==> src/rtl/chess_pkg.sv <==
// Shared board geometry, square codes and move encoding for the chess display engine.
package chess_pkg;

  localparam int CHESS_SQUARES = 64;
  localparam int SQUARE_WIDTH  = 4;
  localparam int MATRIX_WIDTH  = CHESS_SQUARES * SQUARE_WIDTH;
  localparam int BOARD_ROWS    = 8;
  localparam int BOARD_COLS    = 8;

  localparam logic [3:0] SQ_EMPTY  = 4'h0;
  localparam logic [3:0] SQ_MARKER = 4'h1;

  typedef enum logic [2:0] {
    MOVE_NONE,
    MOVE_LEFT,
    MOVE_RIGHT,
    MOVE_UP,
    MOVE_DOWN
  } moveDir_t;

  // Simultaneous presses resolve Left > Right > Up > Down; losers are dropped.
  function automatic moveDir_t pickMove(input logic pressLeft, input logic pressRight,
                                        input logic pressUp, input logic pressDown);
    moveDir_t move;
    move = MOVE_NONE;
    if (pressLeft)       move = MOVE_LEFT;
    else if (pressRight) move = MOVE_RIGHT;
    else if (pressUp)    move = MOVE_UP;
    else if (pressDown)  move = MOVE_DOWN;
    return move;
  endfunction

endpackage

==> src/rtl/chess_layout_matrix_key_debounce.sv <==
// Active-low key conditioner: two-flop synchronizer, stability counter and
// a one-cycle press pulse on each debounced released-to-pressed transition.
module key_debounce #(
  parameter int DEBOUNCE_CYCLES = 500000
) (
  input  logic clock,
  input  logic resetApp,
  input  logic keyN,
  output logic pressEvent
);

  localparam int CW = (DEBOUNCE_CYCLES > 1) ? $clog2(DEBOUNCE_CYCLES) : 1;
  localparam logic [CW-1:0] COUNT_LAST = CW'(DEBOUNCE_CYCLES - 1);

  logic          syncA;
  logic          syncB;
  logic          level;
  logic [CW-1:0] count;

  always_ff @(posedge clock or negedge resetApp) begin
    if (!resetApp) begin
      syncA      <= 1'b1;
      syncB      <= 1'b1;
      level      <= 1'b1;
      count      <= '0;
      pressEvent <= 1'b0;
    end else begin
      syncA      <= keyN;
      syncB      <= syncA;
      pressEvent <= 1'b0;
      // Any sample matching the accepted level breaks the run of differing samples.
      if (syncB == level) begin
        count <= '0;
      end else if (count == COUNT_LAST) begin
        count      <= '0;
        level      <= syncB;
        pressEvent <= ~syncB;
      end else begin
        count <= count + 1'b1;
      end
    end
  end

endmodule

==> src/rtl/chess_layout_matrix.sv <==
// Board-state top: debounces four keys, moves a single marker with wraparound
// and decodes the cursor into the packed per-square code matrix.
module chess_layout_matrix #(
  parameter int CHESS_SQUARES   = 64,
  parameter int SQUARE_WIDTH    = 4,
  parameter int DEBOUNCE_CYCLES = 500000,
  parameter int START_SQUARE    = 0
) (
  input  logic                                  clock,
  input  logic                                  resetApp,
  input  logic                                  KeyLeft,
  input  logic                                  KeyUp,
  input  logic                                  KeyDown,
  input  logic                                  KeyRight,
  output logic [CHESS_SQUARES*SQUARE_WIDTH-1:0] Matrix
);

  import chess_pkg::*;

  localparam logic [2:0] START_ROW = 3'(START_SQUARE / BOARD_COLS);
  localparam logic [2:0] START_COL = 3'(START_SQUARE % BOARD_COLS);

  logic     pressLeft;
  logic     pressRight;
  logic     pressUp;
  logic     pressDown;
  logic [2:0] cursorRow;
  logic [2:0] cursorCol;
  moveDir_t move;

  key_debounce #(.DEBOUNCE_CYCLES(DEBOUNCE_CYCLES)) uLeft (
    .clock(clock), .resetApp(resetApp), .keyN(KeyLeft), .pressEvent(pressLeft)
  );
  key_debounce #(.DEBOUNCE_CYCLES(DEBOUNCE_CYCLES)) uRight (
    .clock(clock), .resetApp(resetApp), .keyN(KeyRight), .pressEvent(pressRight)
  );
  key_debounce #(.DEBOUNCE_CYCLES(DEBOUNCE_CYCLES)) uUp (
    .clock(clock), .resetApp(resetApp), .keyN(KeyUp), .pressEvent(pressUp)
  );
  key_debounce #(.DEBOUNCE_CYCLES(DEBOUNCE_CYCLES)) uDown (
    .clock(clock), .resetApp(resetApp), .keyN(KeyDown), .pressEvent(pressDown)
  );

  assign move = pickMove(pressLeft, pressRight, pressUp, pressDown);

  // Wraparound on the 8x8 board falls out of 3-bit modular arithmetic.
  always_ff @(posedge clock or negedge resetApp) begin
    if (!resetApp) begin
      cursorRow <= START_ROW;
      cursorCol <= START_COL;
    end else begin
      unique case (move)
        MOVE_LEFT:  cursorCol <= cursorCol - 3'd1;
        MOVE_RIGHT: cursorCol <= cursorCol + 3'd1;
        MOVE_UP:    cursorRow <= cursorRow - 3'd1;
        MOVE_DOWN:  cursorRow <= cursorRow + 3'd1;
        default:    ;
      endcase
    end
  end

  always_comb begin
    Matrix = '0;
    for (int unsigned i = 0; i < CHESS_SQUARES; i++) begin
      Matrix[i*SQUARE_WIDTH +: SQUARE_WIDTH] =
        (i == 32'({cursorRow, cursorCol})) ? SQUARE_WIDTH'(SQ_MARKER) : SQUARE_WIDTH'(SQ_EMPTY);
    end
  end

endmodule

==> config.mk <==
export PLATFORM = asap7
export DESIGN_NAME = chess_layout_matrix
export DESIGN_NICKNAME = d
export VERILOG_FILES = /design/src/rtl/chess_pkg.sv /design/src/rtl/chess_layout_matrix_key_debounce.sv /design/src/rtl/chess_layout_matrix.sv
export SDC_FILE = /design/constraint.sdc
export NUM_CORES = 1
export LEC_CHECK = 0
export BUFFER_PORTS_ARGS = -buffer_cell BUFx4_ASAP7_75t_R
export CAP_MARGIN = 20
export CORE_ASPECT_RATIO = 2
export CORE_MARGIN = 1.2
export CORE_UTILIZATION = 35
export CORNER = TC
export CTS_CLUSTER_DIAMETER = 30
export CTS_CLUSTER_SIZE = 16
export DETAILED_ROUTE_END_ITERATION = 8
export HOLD_SLACK_MARGIN = 8.0
export MAX_ROUTING_LAYER = M5
export PLACE_DENSITY = 0.68
export SYNTH_ARGS = -nofsm -noshare
export SYNTH_HDL_FRONTEND = slang
export SYNTH_SLANG_ARGS = --single-unit
==> constraint.sdc <==
# times in ps, capacitances in fF
create_clock -name clock -period 480 [get_ports clock]
set_clock_uncertainty 20 [all_clocks]
set_input_delay 72 -clock clock [delete_from_list [all_inputs] [get_ports clock]]
set_output_delay 72 -clock clock [all_outputs]
set_load 2 [all_outputs]
==> results.json, run 1 <==
{
  "max-vdd-ir-drop_v": 0.001683,
  "viasPerCell": 5.597,
  "syn_avg_cell_area_um2": 0.1247,
  "drt_wl_total_um": 1788,
  "synth_ff_type": "DFFASRHQNx1",
  "die_width_um": 13.80,
  "diodes": 0,
  "overflow": 0,
  "io-pin-count": 262,
  "tightest_slew_ps": 187.9,
  "final_max_slew_viol_count": 0,
  "first_pass_iters": 4,
  "finalSetupViolCount": 0,
  "nets": 899,
  "core_um2": 254.1,
  "yosysTopAreaCellShare_pct": 40.81,
  "initial_utilization_pct": 35.82,
  "finalInstanceArea_um2": 103.0,
  "die_y_um": 25.21,
  "holdCritPathClass": "in -> async",
  "drcViolationCount": 0,
  "finalCritPeriodShare_pct": 87.68,
  "wl_m2_um": 679,
  "pre_cts_slack_ps": 112.7,
  "wl_per_cell_um": 1.680,
  "cts_setup_buffers": 0,
  "cts_resized": 0,
  "grt_pass1_wl_um": 2858,
  "cts_tree": "done",
  "drive_above_1_share_pct": 21.38,
  "syn_inst": 730,
  "critical_path_arrival_ps": 329,
  "status": "finished, final reports clean",
  "tns_ps": 0,
  "grt_setup_unrepaired": "no",
  "rows": 83,
  "grt_start_max_net_pins": 68,
  "grt_pass1_vias": 5600,
  "path_max_fanout": 15,
  "die_area_um2": 348.0,
  "dr_wl_m3_um": 864,
  "synth_top_cells_by_area": "DFFASRHQNx1 (41%), BUFx2 (17%), AND3x1 (8.1%)",
  "ys_warn_count": 1,
  "path_clk_slew_ps": 19,
  "p_leak_nw": 74.75,
  "setup_ws_ps": 59.12,
  "synth-seq-cells": 98,
  "clk_latency_ps": 57,
  "grtUsageTotal_pct": 8.137,
  "htreeDepth": 3,
  "place_area_um2": 100.3,
  "slew-limit-headroom_pct": 41.28,
  "synthArstFlopShare_pct": 100.0,
  "ys_seq_area_share_pct": 40.81,
  "cp.required_ps": 388,
  "vias": 5955,
  "end_kind": "output port",
  "place_congestion": 0.5709,
  "cts.sinks": 98,
  "numCtsBuffers": 9,
  "netlist.top_cell.by_area": "DFFASRHQNx1",
  "maxCapViolations": 0,
  "hpwl_um": 1469,
  "startpoint_type": "flop",
  "fmax_ghz": 2.376,
  "synthToLayoutAreaGrowth_pct": 13.12,
  "postRouteAntennaNets": 0,
  "cts_buffer_depth": 2,
  "postCtsHoldBufs": 4,
  "fin_crit_ps": 420.9,
  "drt_iter0_markers": 132,
  "finalHoldViolCount": 0,
  "crit_type": "reg -> out",
  "io_buffers": 69,
  "dr_wl_m4_um": 185,
  "root_buffer": "BUFx8",
  "power_density_mw_per_mm2": 3484,
  "yosysUniqueCellTypes": 25,
  "syn_area_um2": 91.04
}
-- cell usage in the layout, fill, tap and decap left out, drive strengths merged, types with 10 or more instances in the layout --
master     instances
OR4               21
OR5               11
BUF               90
NOR2              11
AND3              84
OR2               16
OR3               34
XOR2              14
AND5              10
XNOR2             11
INV               54
TIELO            192
AND4              27
AND2              52
NAND2             43
OAI21             18
TIEHI             98
DFFASRHQN         98
-- where the power goes --
group / leakage, nW / internal [mW] / switching (mW) / total, mW
registers: 14.2 / 0.142 / 0.00406 / 0.146
clock network: 3.13 / 0.0820 / 0.0862 / 0.168
logic: 57.4 / 0.00723 / 0.0369 / 0.0442
-- per-layer routing --
layer	track usage [%]	part of all wire, %
M2	13.46	38
M3	12.69	48
M4	2.085	10
M5	2.268	3.3
M6	-	0
M7	-	0
-- final timing paths --
check | from | endpoint | slack [ps] | cells after the start
min in group clock | KeyDown | uDown.syncA | 20 | 2
worst min-delay path | resetApp | uLeft.count[12] | 19 | 1
worst max register to register | uDown.count[0] | uDown.count[16] | 108 | 5
worst max-delay path | cursorCol[0] | Matrix[28] | 59 | 4
max in group asynchronous | resetApp | uUp.count[8] | 301 | 2
worst min register to register | uDown.syncA | uDown.syncB | 26 | 1
-- worst max-delay path: stages, from the launching register on --
cell and delay, ps:
DFFASRHQNx1 106, NOR2x1 67, AND3x1 44, AND3x1 28, BUFx4 26
-- layout make-up --
cell class,count,area (um2)
tap,166,4.841
inverter,50,2.187
multi-input combinational,366,36.00
fill,1307,151.2
clock inverter,4,0.4228
sequential,98,37.15
tie,290,12.68
clock buffer,12,1.925
timing repair buffer,78,7.771
-- stage by stage --
stage | utilization, % | power, mW | cells | hold slack [ps]
finish | 40.52 | 0.3588 | 1064 | 18.91
global route | 40.52 | 0.3730 | 1064 | 15.96
CTS | 40.52 | 0.3604 | 1064 | 17.14
detailed placement | 39.48 | 0.1919 | 1044 | 27.45
global placement | 39.48 | 0.1917 | 1044 | 26.73
floorplan | - | 0.2107 | 1018 | 25.33
-- Yosys cell counts, types with 10 or more instances --
library cell / number
AND2x2: 51
AND3x1: 84
AND4x1: 27
AND5x1: 10
BUFx2: 213
DFFASRHQNx1: 98
INVx1: 50
NAND2x1: 43
NOR2x1: 11
OAI21x1: 18
OR2x2: 16
OR3x1: 34
OR4x1: 21
OR5x1: 11
XNOR2x2: 11
XOR2x2: 14
-- sequential cells by signal (all words and copies together), names as in the netlist, 3 cells and up --
signal and flops:
uUp.count 19, uLeft.count 19, uDown.count 19, uRight.count 19, cursorCol 3, cursorRow 3
-- kinds of logic after synthesis --
| group | after synthesis | share of synthesized area (%) |
|---|---|---|
| other cells | 2 | 0.09609 |
| flops | 98 | 40.81 |
| xor+xnor | 25 | 4.404 |
| buf+inv | 264 | 19.55 |
| simple gates | 309 | 31.20 |
| compound gates | 32 | 3.940 |
(Power assumes the default switching activity.)
==> run 2, diff against run 1 <==
--- a/config.mk
+++ b/config.mk
@@ -16,7 +16,7 @@
 export DETAILED_ROUTE_END_ITERATION = 8
 export HOLD_SLACK_MARGIN = 8.0
 export MAX_ROUTING_LAYER = M5
-export PLACE_DENSITY = 0.68
+export PLACE_DENSITY = 0.7
 export SYNTH_ARGS = -nofsm -noshare
 export SYNTH_HDL_FRONTEND = slang
 export SYNTH_SLANG_ARGS = --single-unit
==> constraint.sdc (replaced) <==
# times in ps, capacitances in fF
create_clock -name clock -period 380 [get_ports clock]
set_clock_uncertainty 20 [all_clocks]
set_input_delay 57 -clock clock [delete_from_list [all_inputs] [get_ports clock]]
set_output_delay 57 -clock clock [all_outputs]
set_load 2 [all_outputs]
==> results.json, run 2 (synthesis results as in run 1) <==
{
  "wl_per_cell_um": 1.632,
  "io_buffers": 69,
  "crit_buf_inv": 2,
  "status": "finished, final reports clean",
  "p_leak_nw": 78.93,
  "tns_ps": 0,
  "die_area_um2": 348.0,
  "cpLargestDelayFamily": "simple AND/OR/NAND/NOR gates",
  "viasPerCell": 5.503,
  "maxCapViolations": 0,
  "rows": 83,
  "max-vdd-ir-drop_v": 0.001967,
  "tightest_slew_ps": 204.2,
  "vias": 5971,
  "slowest_delay_ps": 80,
  "startpoint_type": "flop",
  "drive_above_1_share_pct": 23.18,
  "r2r_end": "uDown.count[16]",
  "final_common_cell": "TIELOx1",
  "die_y_um": 25.21,
  "dpl.cell_count": 1057,
  "fmax_ghz": 2.716,
  "overflow": 0,
  "grt_use_m4_pct": 1.668,
  "crit_type": "reg -> out",
  "busiest_layer": "M3",
  "power_density_mw_per_mm2": 4332,
  "design_power_total_mw": 0.4546,
  "diodes": 0,
  "finalHoldViolCount": 0,
  "cts_tree": "done",
  "use_m2_pct": 12.61,
  "drt_iter0_markers": 113,
  "path_clk_slew_ps": 21,
  "postRouteAntennaNets": 0,
  "initial_utilization_pct": 35.82,
  "end_kind": "output port",
  "grt_pass1_vias": 5716,
  "r2r_start": "uDown.count[2]",
  "crit_chain": "BUFx3 > NOR2x1 > AND3x1 > AND3x1 > BUFx4",
  "die_width_um": 13.80,
  "cpMostUsedCell": "AND3x1",
  "cts.sinks": 98,
  "root_buffer": "BUFx8",
  "io-pin-count": 262,
  "core_um2": 254.1,
  "grt_start_max_net_pins": 61,
  "grt_util_m3_pct": 13.02,
  "r2r_cells": 5,
  "finalCritPeriodShare_pct": 96.89,
  "n_fill_cell": 1336,
  "numCtsBuffers": 9,
  "fin_crit_ps": 368.2,
  "final_cells": 1085,
  "hpwl_um": 1476,
  "drt_wl_total_um": 1771,
  "final_cell_mix": "TIELOx1 (192), DFFASRHQNx1 (98), TIEHIx1 (98)",
  "critical_path_arrival_ps": 291,
  "slew-limit-headroom_pct": 36.19,
  "r2r_setup_slack_ps": 32,
  "finalSetupViolCount": 0,
  "clk_latency_ps": 56,
  "final_max_slew_viol_count": 0,
  "nets": 920,
  "grt_pass1_wl_um": 2819,
  "grt_setup_unrepaired": "no",
  "drcViolationCount": 0,
  "path_max_fanout": 8,
  "cts_resized": 0,
  "place_congestion": 0.5757,
  "finalInstanceArea_um2": 104.9,
  "first_pass_iters": 3,
  "place_area_um2": 101.5,
  "htreeDepth": 3,
  "cts_buffer_depth": 2,
  "holdCritPathClass": "in -> async",
  "cp.required_ps": 303,
  "grtUsageTotal_pct": 7.904,
  "synthToLayoutAreaGrowth_pct": 15.28,
  "cpMaxStageDelayCell": "DFFASRHQNx1"
}
==> run 2: changes by cell type in the layout (fill, tap and decap cells not counted), sizes merged <==
cell	before	now
BUF	90	110
INV	54	55
==> run 2: area by class of cell <==
cell class,count,area [um2],share of cell area [%]
clock buffers,11,1.925,1.834
clock inverters,5,0.4520,0.4307
inverters,50,2.187,2.084
multi-input cells,366,36.00,34.30
flip-flops and latches,98,37.15,35.40
well taps,166,4.841,4.612
tie cells,290,12.68,12.09
repair buffers,99,9.710,9.253
==> run 2: worst max path at each step <==
stage	start	end	slack [ps]	depth (start not counted)
finish	cursorRow[0]	Matrix[48]	12	5
floorplan	uDown.count[0]	uDown.count[16]	25	6
CTS	cursorCol[2]	Matrix[48]	2	4
detailed placement	uDown.count[2]	uDown.count[16]	38	5
global placement	uDown.count[2]	uDown.count[16]	40	5
global route	cursorRow[0]	Matrix[48]	0.3	5
==> run 2: routing by layer <==
metal | routed length, um | part of all wire, %
M4 | 168 | 9.5
M2 | 646 | 36
M3 | 895 | 51
M7 | 0 | 0
M6 | 0 | 0
M5 | 60 | 3.4
==> run 2: where the power goes <==
group,switching (mW),leakage (nW),internal [mW]
clock network,0.107,3.16,0.105
logic,0.0476,61.5,0.0104
registers,0.00457,14.2,0.180
total,0.159,78.9,0.295
==> run 2: repair_timing <==
| item | in CTS | in global routing |
|---|---|---|
| endpoints found under the hold margin | 12 | 0 |
| setup buffers | 0 | 3 |
| endpoints found under the setup margin | 0 | 27 |
| hold buffers | 9 | 0 |
==> run 2: per-stage QoR <==
step	hold slack [ps]	worst slack [ps]	utilization [%]
after floorplan	10.33	24.89	-
after global placement	27.02	39.93	39.95
after detailed placement	27.46	38.35	39.95
after CTS	19.87	1.704	41.15
after global routing	16.91	0.3262	41.30
final	13.86	11.82	41.30
==> run 3, diff against run 2 <==
--- a/config.mk
+++ b/config.mk
@@ -15,7 +15,6 @@
 export CTS_CLUSTER_SIZE = 16
 export DETAILED_ROUTE_END_ITERATION = 8
 export HOLD_SLACK_MARGIN = 8.0
-export MAX_ROUTING_LAYER = M5
 export PLACE_DENSITY = 0.7
 export SYNTH_ARGS = -nofsm -noshare
 export SYNTH_HDL_FRONTEND = slang
==> results.json, run 3 (synthesis results as in run 1) <==
{
  "status": "finished, final reports clean",
  "max-vdd-ir-drop_v": 0.001930,
  "tightest_slew_ps": 185.5,
  "synthToLayoutAreaGrowth_pct": 15.79,
  "die_width_um": 13.80,
  "grt_util_m3_pct": 12.92,
  "p_leak_nw": 79.05,
  "setup_ws_ps": 12.53,
  "diodes": 0,
  "final_cell_mix": "TIELOx1 (192), DFFASRHQNx1 (98), TIEHIx1 (98)",
  "grt_use_m4_pct": 1.849,
  "use_m2_pct": 12.43,
  "end_kind": "output port",
  "crit_chain": "INVx1 > AND2x2 > AND4x1 > BUFx4",
  "rows": 83,
  "cts.sinks": 98,
  "finalHoldViolCount": 0,
  "grt_setup_unrepaired": "no",
  "grt_pass1_wl_um": 2782,
  "critical_path_arrival_ps": 290,
  "grtUsageTotal_pct": 6.001,
  "io_buffers": 69,
  "finalSetupViolCount": 0,
  "grt_pass1_vias": 5656,
  "slew-limit-headroom_pct": 42.03,
  "fin_util_pct": 41.48,
  "initial_utilization_pct": 35.82,
  "crit_type": "reg -> out",
  "cpLargestDelayFamily": "flip-flops",
  "fin_crit_ps": 367.5,
  "overflow": 0,
  "path_max_fanout": 15,
  "grt_start_max_net_pins": 61,
  "hpwl_um": 1457,
  "r2r_cells": 5,
  "place_area_um2": 101.5,
  "die_y_um": 25.21,
  "io-pin-count": 262,
  "slowest_delay_ps": 91,
  "cpMaxStageDelayCell": "DFFASRHQNx1",
  "drcViolationCount": 0,
  "htreeDepth": 3,
  "core_um2": 254.1,
  "holdCritPathClass": "in -> async",
  "cts_resized": 0,
  "pre_cts_slack_ps": 38.70,
  "fmax_ghz": 2.721,
  "cts_buffer_depth": 2,
  "cp.required_ps": 303,
  "startpoint_type": "flop",
  "r2r_end": "uDown.count[16]",
  "final_common_cell": "TIELOx1",
  "wl_per_cell_um": 1.613,
  "path_clk_slew_ps": 20,
  "r2r_setup_slack_ps": 33,
  "n_fill_cell": 1291,
  "first_pass_iters": 4,
  "r2r_start": "uDown.count[2]",
  "root_buffer": "BUFx8",
  "drive_above_1_share_pct": 23.34,
  "place_congestion": 0.5397,
  "crit_buf_inv": 2,
  "numCtsBuffers": 9,
  "tns_ps": 0,
  "crit_start": "cursorRow[2]",
  "nets": 922,
  "die_area_um2": 348.0,
  "clk_latency_ps": 57,
  "power_density_mw_per_mm2": 4299,
  "hold_ws_ps": 13.57,
  "viasPerCell": 5.516,
  "postRouteAntennaNets": 0,
  "maxCapViolations": 0,
  "vias": 5996,
  "final_max_slew_viol_count": 0,
  "busiest_layer": "M3",
  "finalCritPeriodShare_pct": 96.70,
  "drt_wl_total_um": 1753,
  "finalInstanceArea_um2": 105.4,
  "cts_tree": "done",
  "drt_iter0_markers": 124
}
==> run 3: cell types whose count changed in the layout (fill, tap and decap cells not counted) <==
cell          previous run  this run
BUFx6f                   3         2
INVx6                    0         2
BUFx8                   11         9
INVx4                    2         0
BUFx3                   18        21
CKINVDCx5p33             0         2
==> run 3: worst max-delay path by stage <==
| stage | cells past startpoint | end |
|---|---|---|
| 2_1_floorplan | 6 | uDown.count[16] |
| 3_3_place_gp | 5 | uDown.count[16] |
| 3_5_place_dp | 5 | uDown.count[16] |
| 4_1_cts | 4 | Matrix[24] |
| 5_1_grt | 5 | Matrix[48] |
| 6_report | 4 | Matrix[140] |
==> run 3: layout make-up <==
type	instances	area, um2	area share, %
Tap cell	166	4.841	4.592
Timing Repair Buffer	101	9.827	9.322
Clock inverter	7	1.152	1.093
Clock buffer	9	1.575	1.494
Multi-Input combinational cell	366	36.00	34.15
Tie cell	290	12.68	12.03
Inverter	50	2.187	2.075
Sequential cell	98	37.15	35.24
==> run 3: where the power goes <==
group	total, mW	switching [mW]	internal [mW]	leakage, nW
clock	0.211	0.118	0.0929	3.07
combinational	0.0581	0.0476	0.0104	61.7
sequential	0.184	0.00456	0.179	14.2
==> run 3: metrics by stage <==
step                cells  power (mW)
finish               1087      0.4532
floorplan            1018      0.2661
global placement     1057      0.2428
detailed placement   1057      0.2429
CTS                  1082      0.4540
global route         1087      0.4701
==> run 3: per-layer routing <==
metal / up-vias / part of all wire [%] / wire length (um)
M6: 0 / 0 / 0
M2: 3221 / 37 / 642
M3: 397 / 51 / 886
M7: - / 0 / 0
M5: 0 / 3.1 / 54
M1: 2323 / - / -
M4: 55 / 9.6 / 169
==> run 3: what timing repair did <==
action,in CTS,in global routing
hold endpoints to repair,13,0
hold buffers,9,0
setup buffers,0,5
setup endpoints to repair,0,27
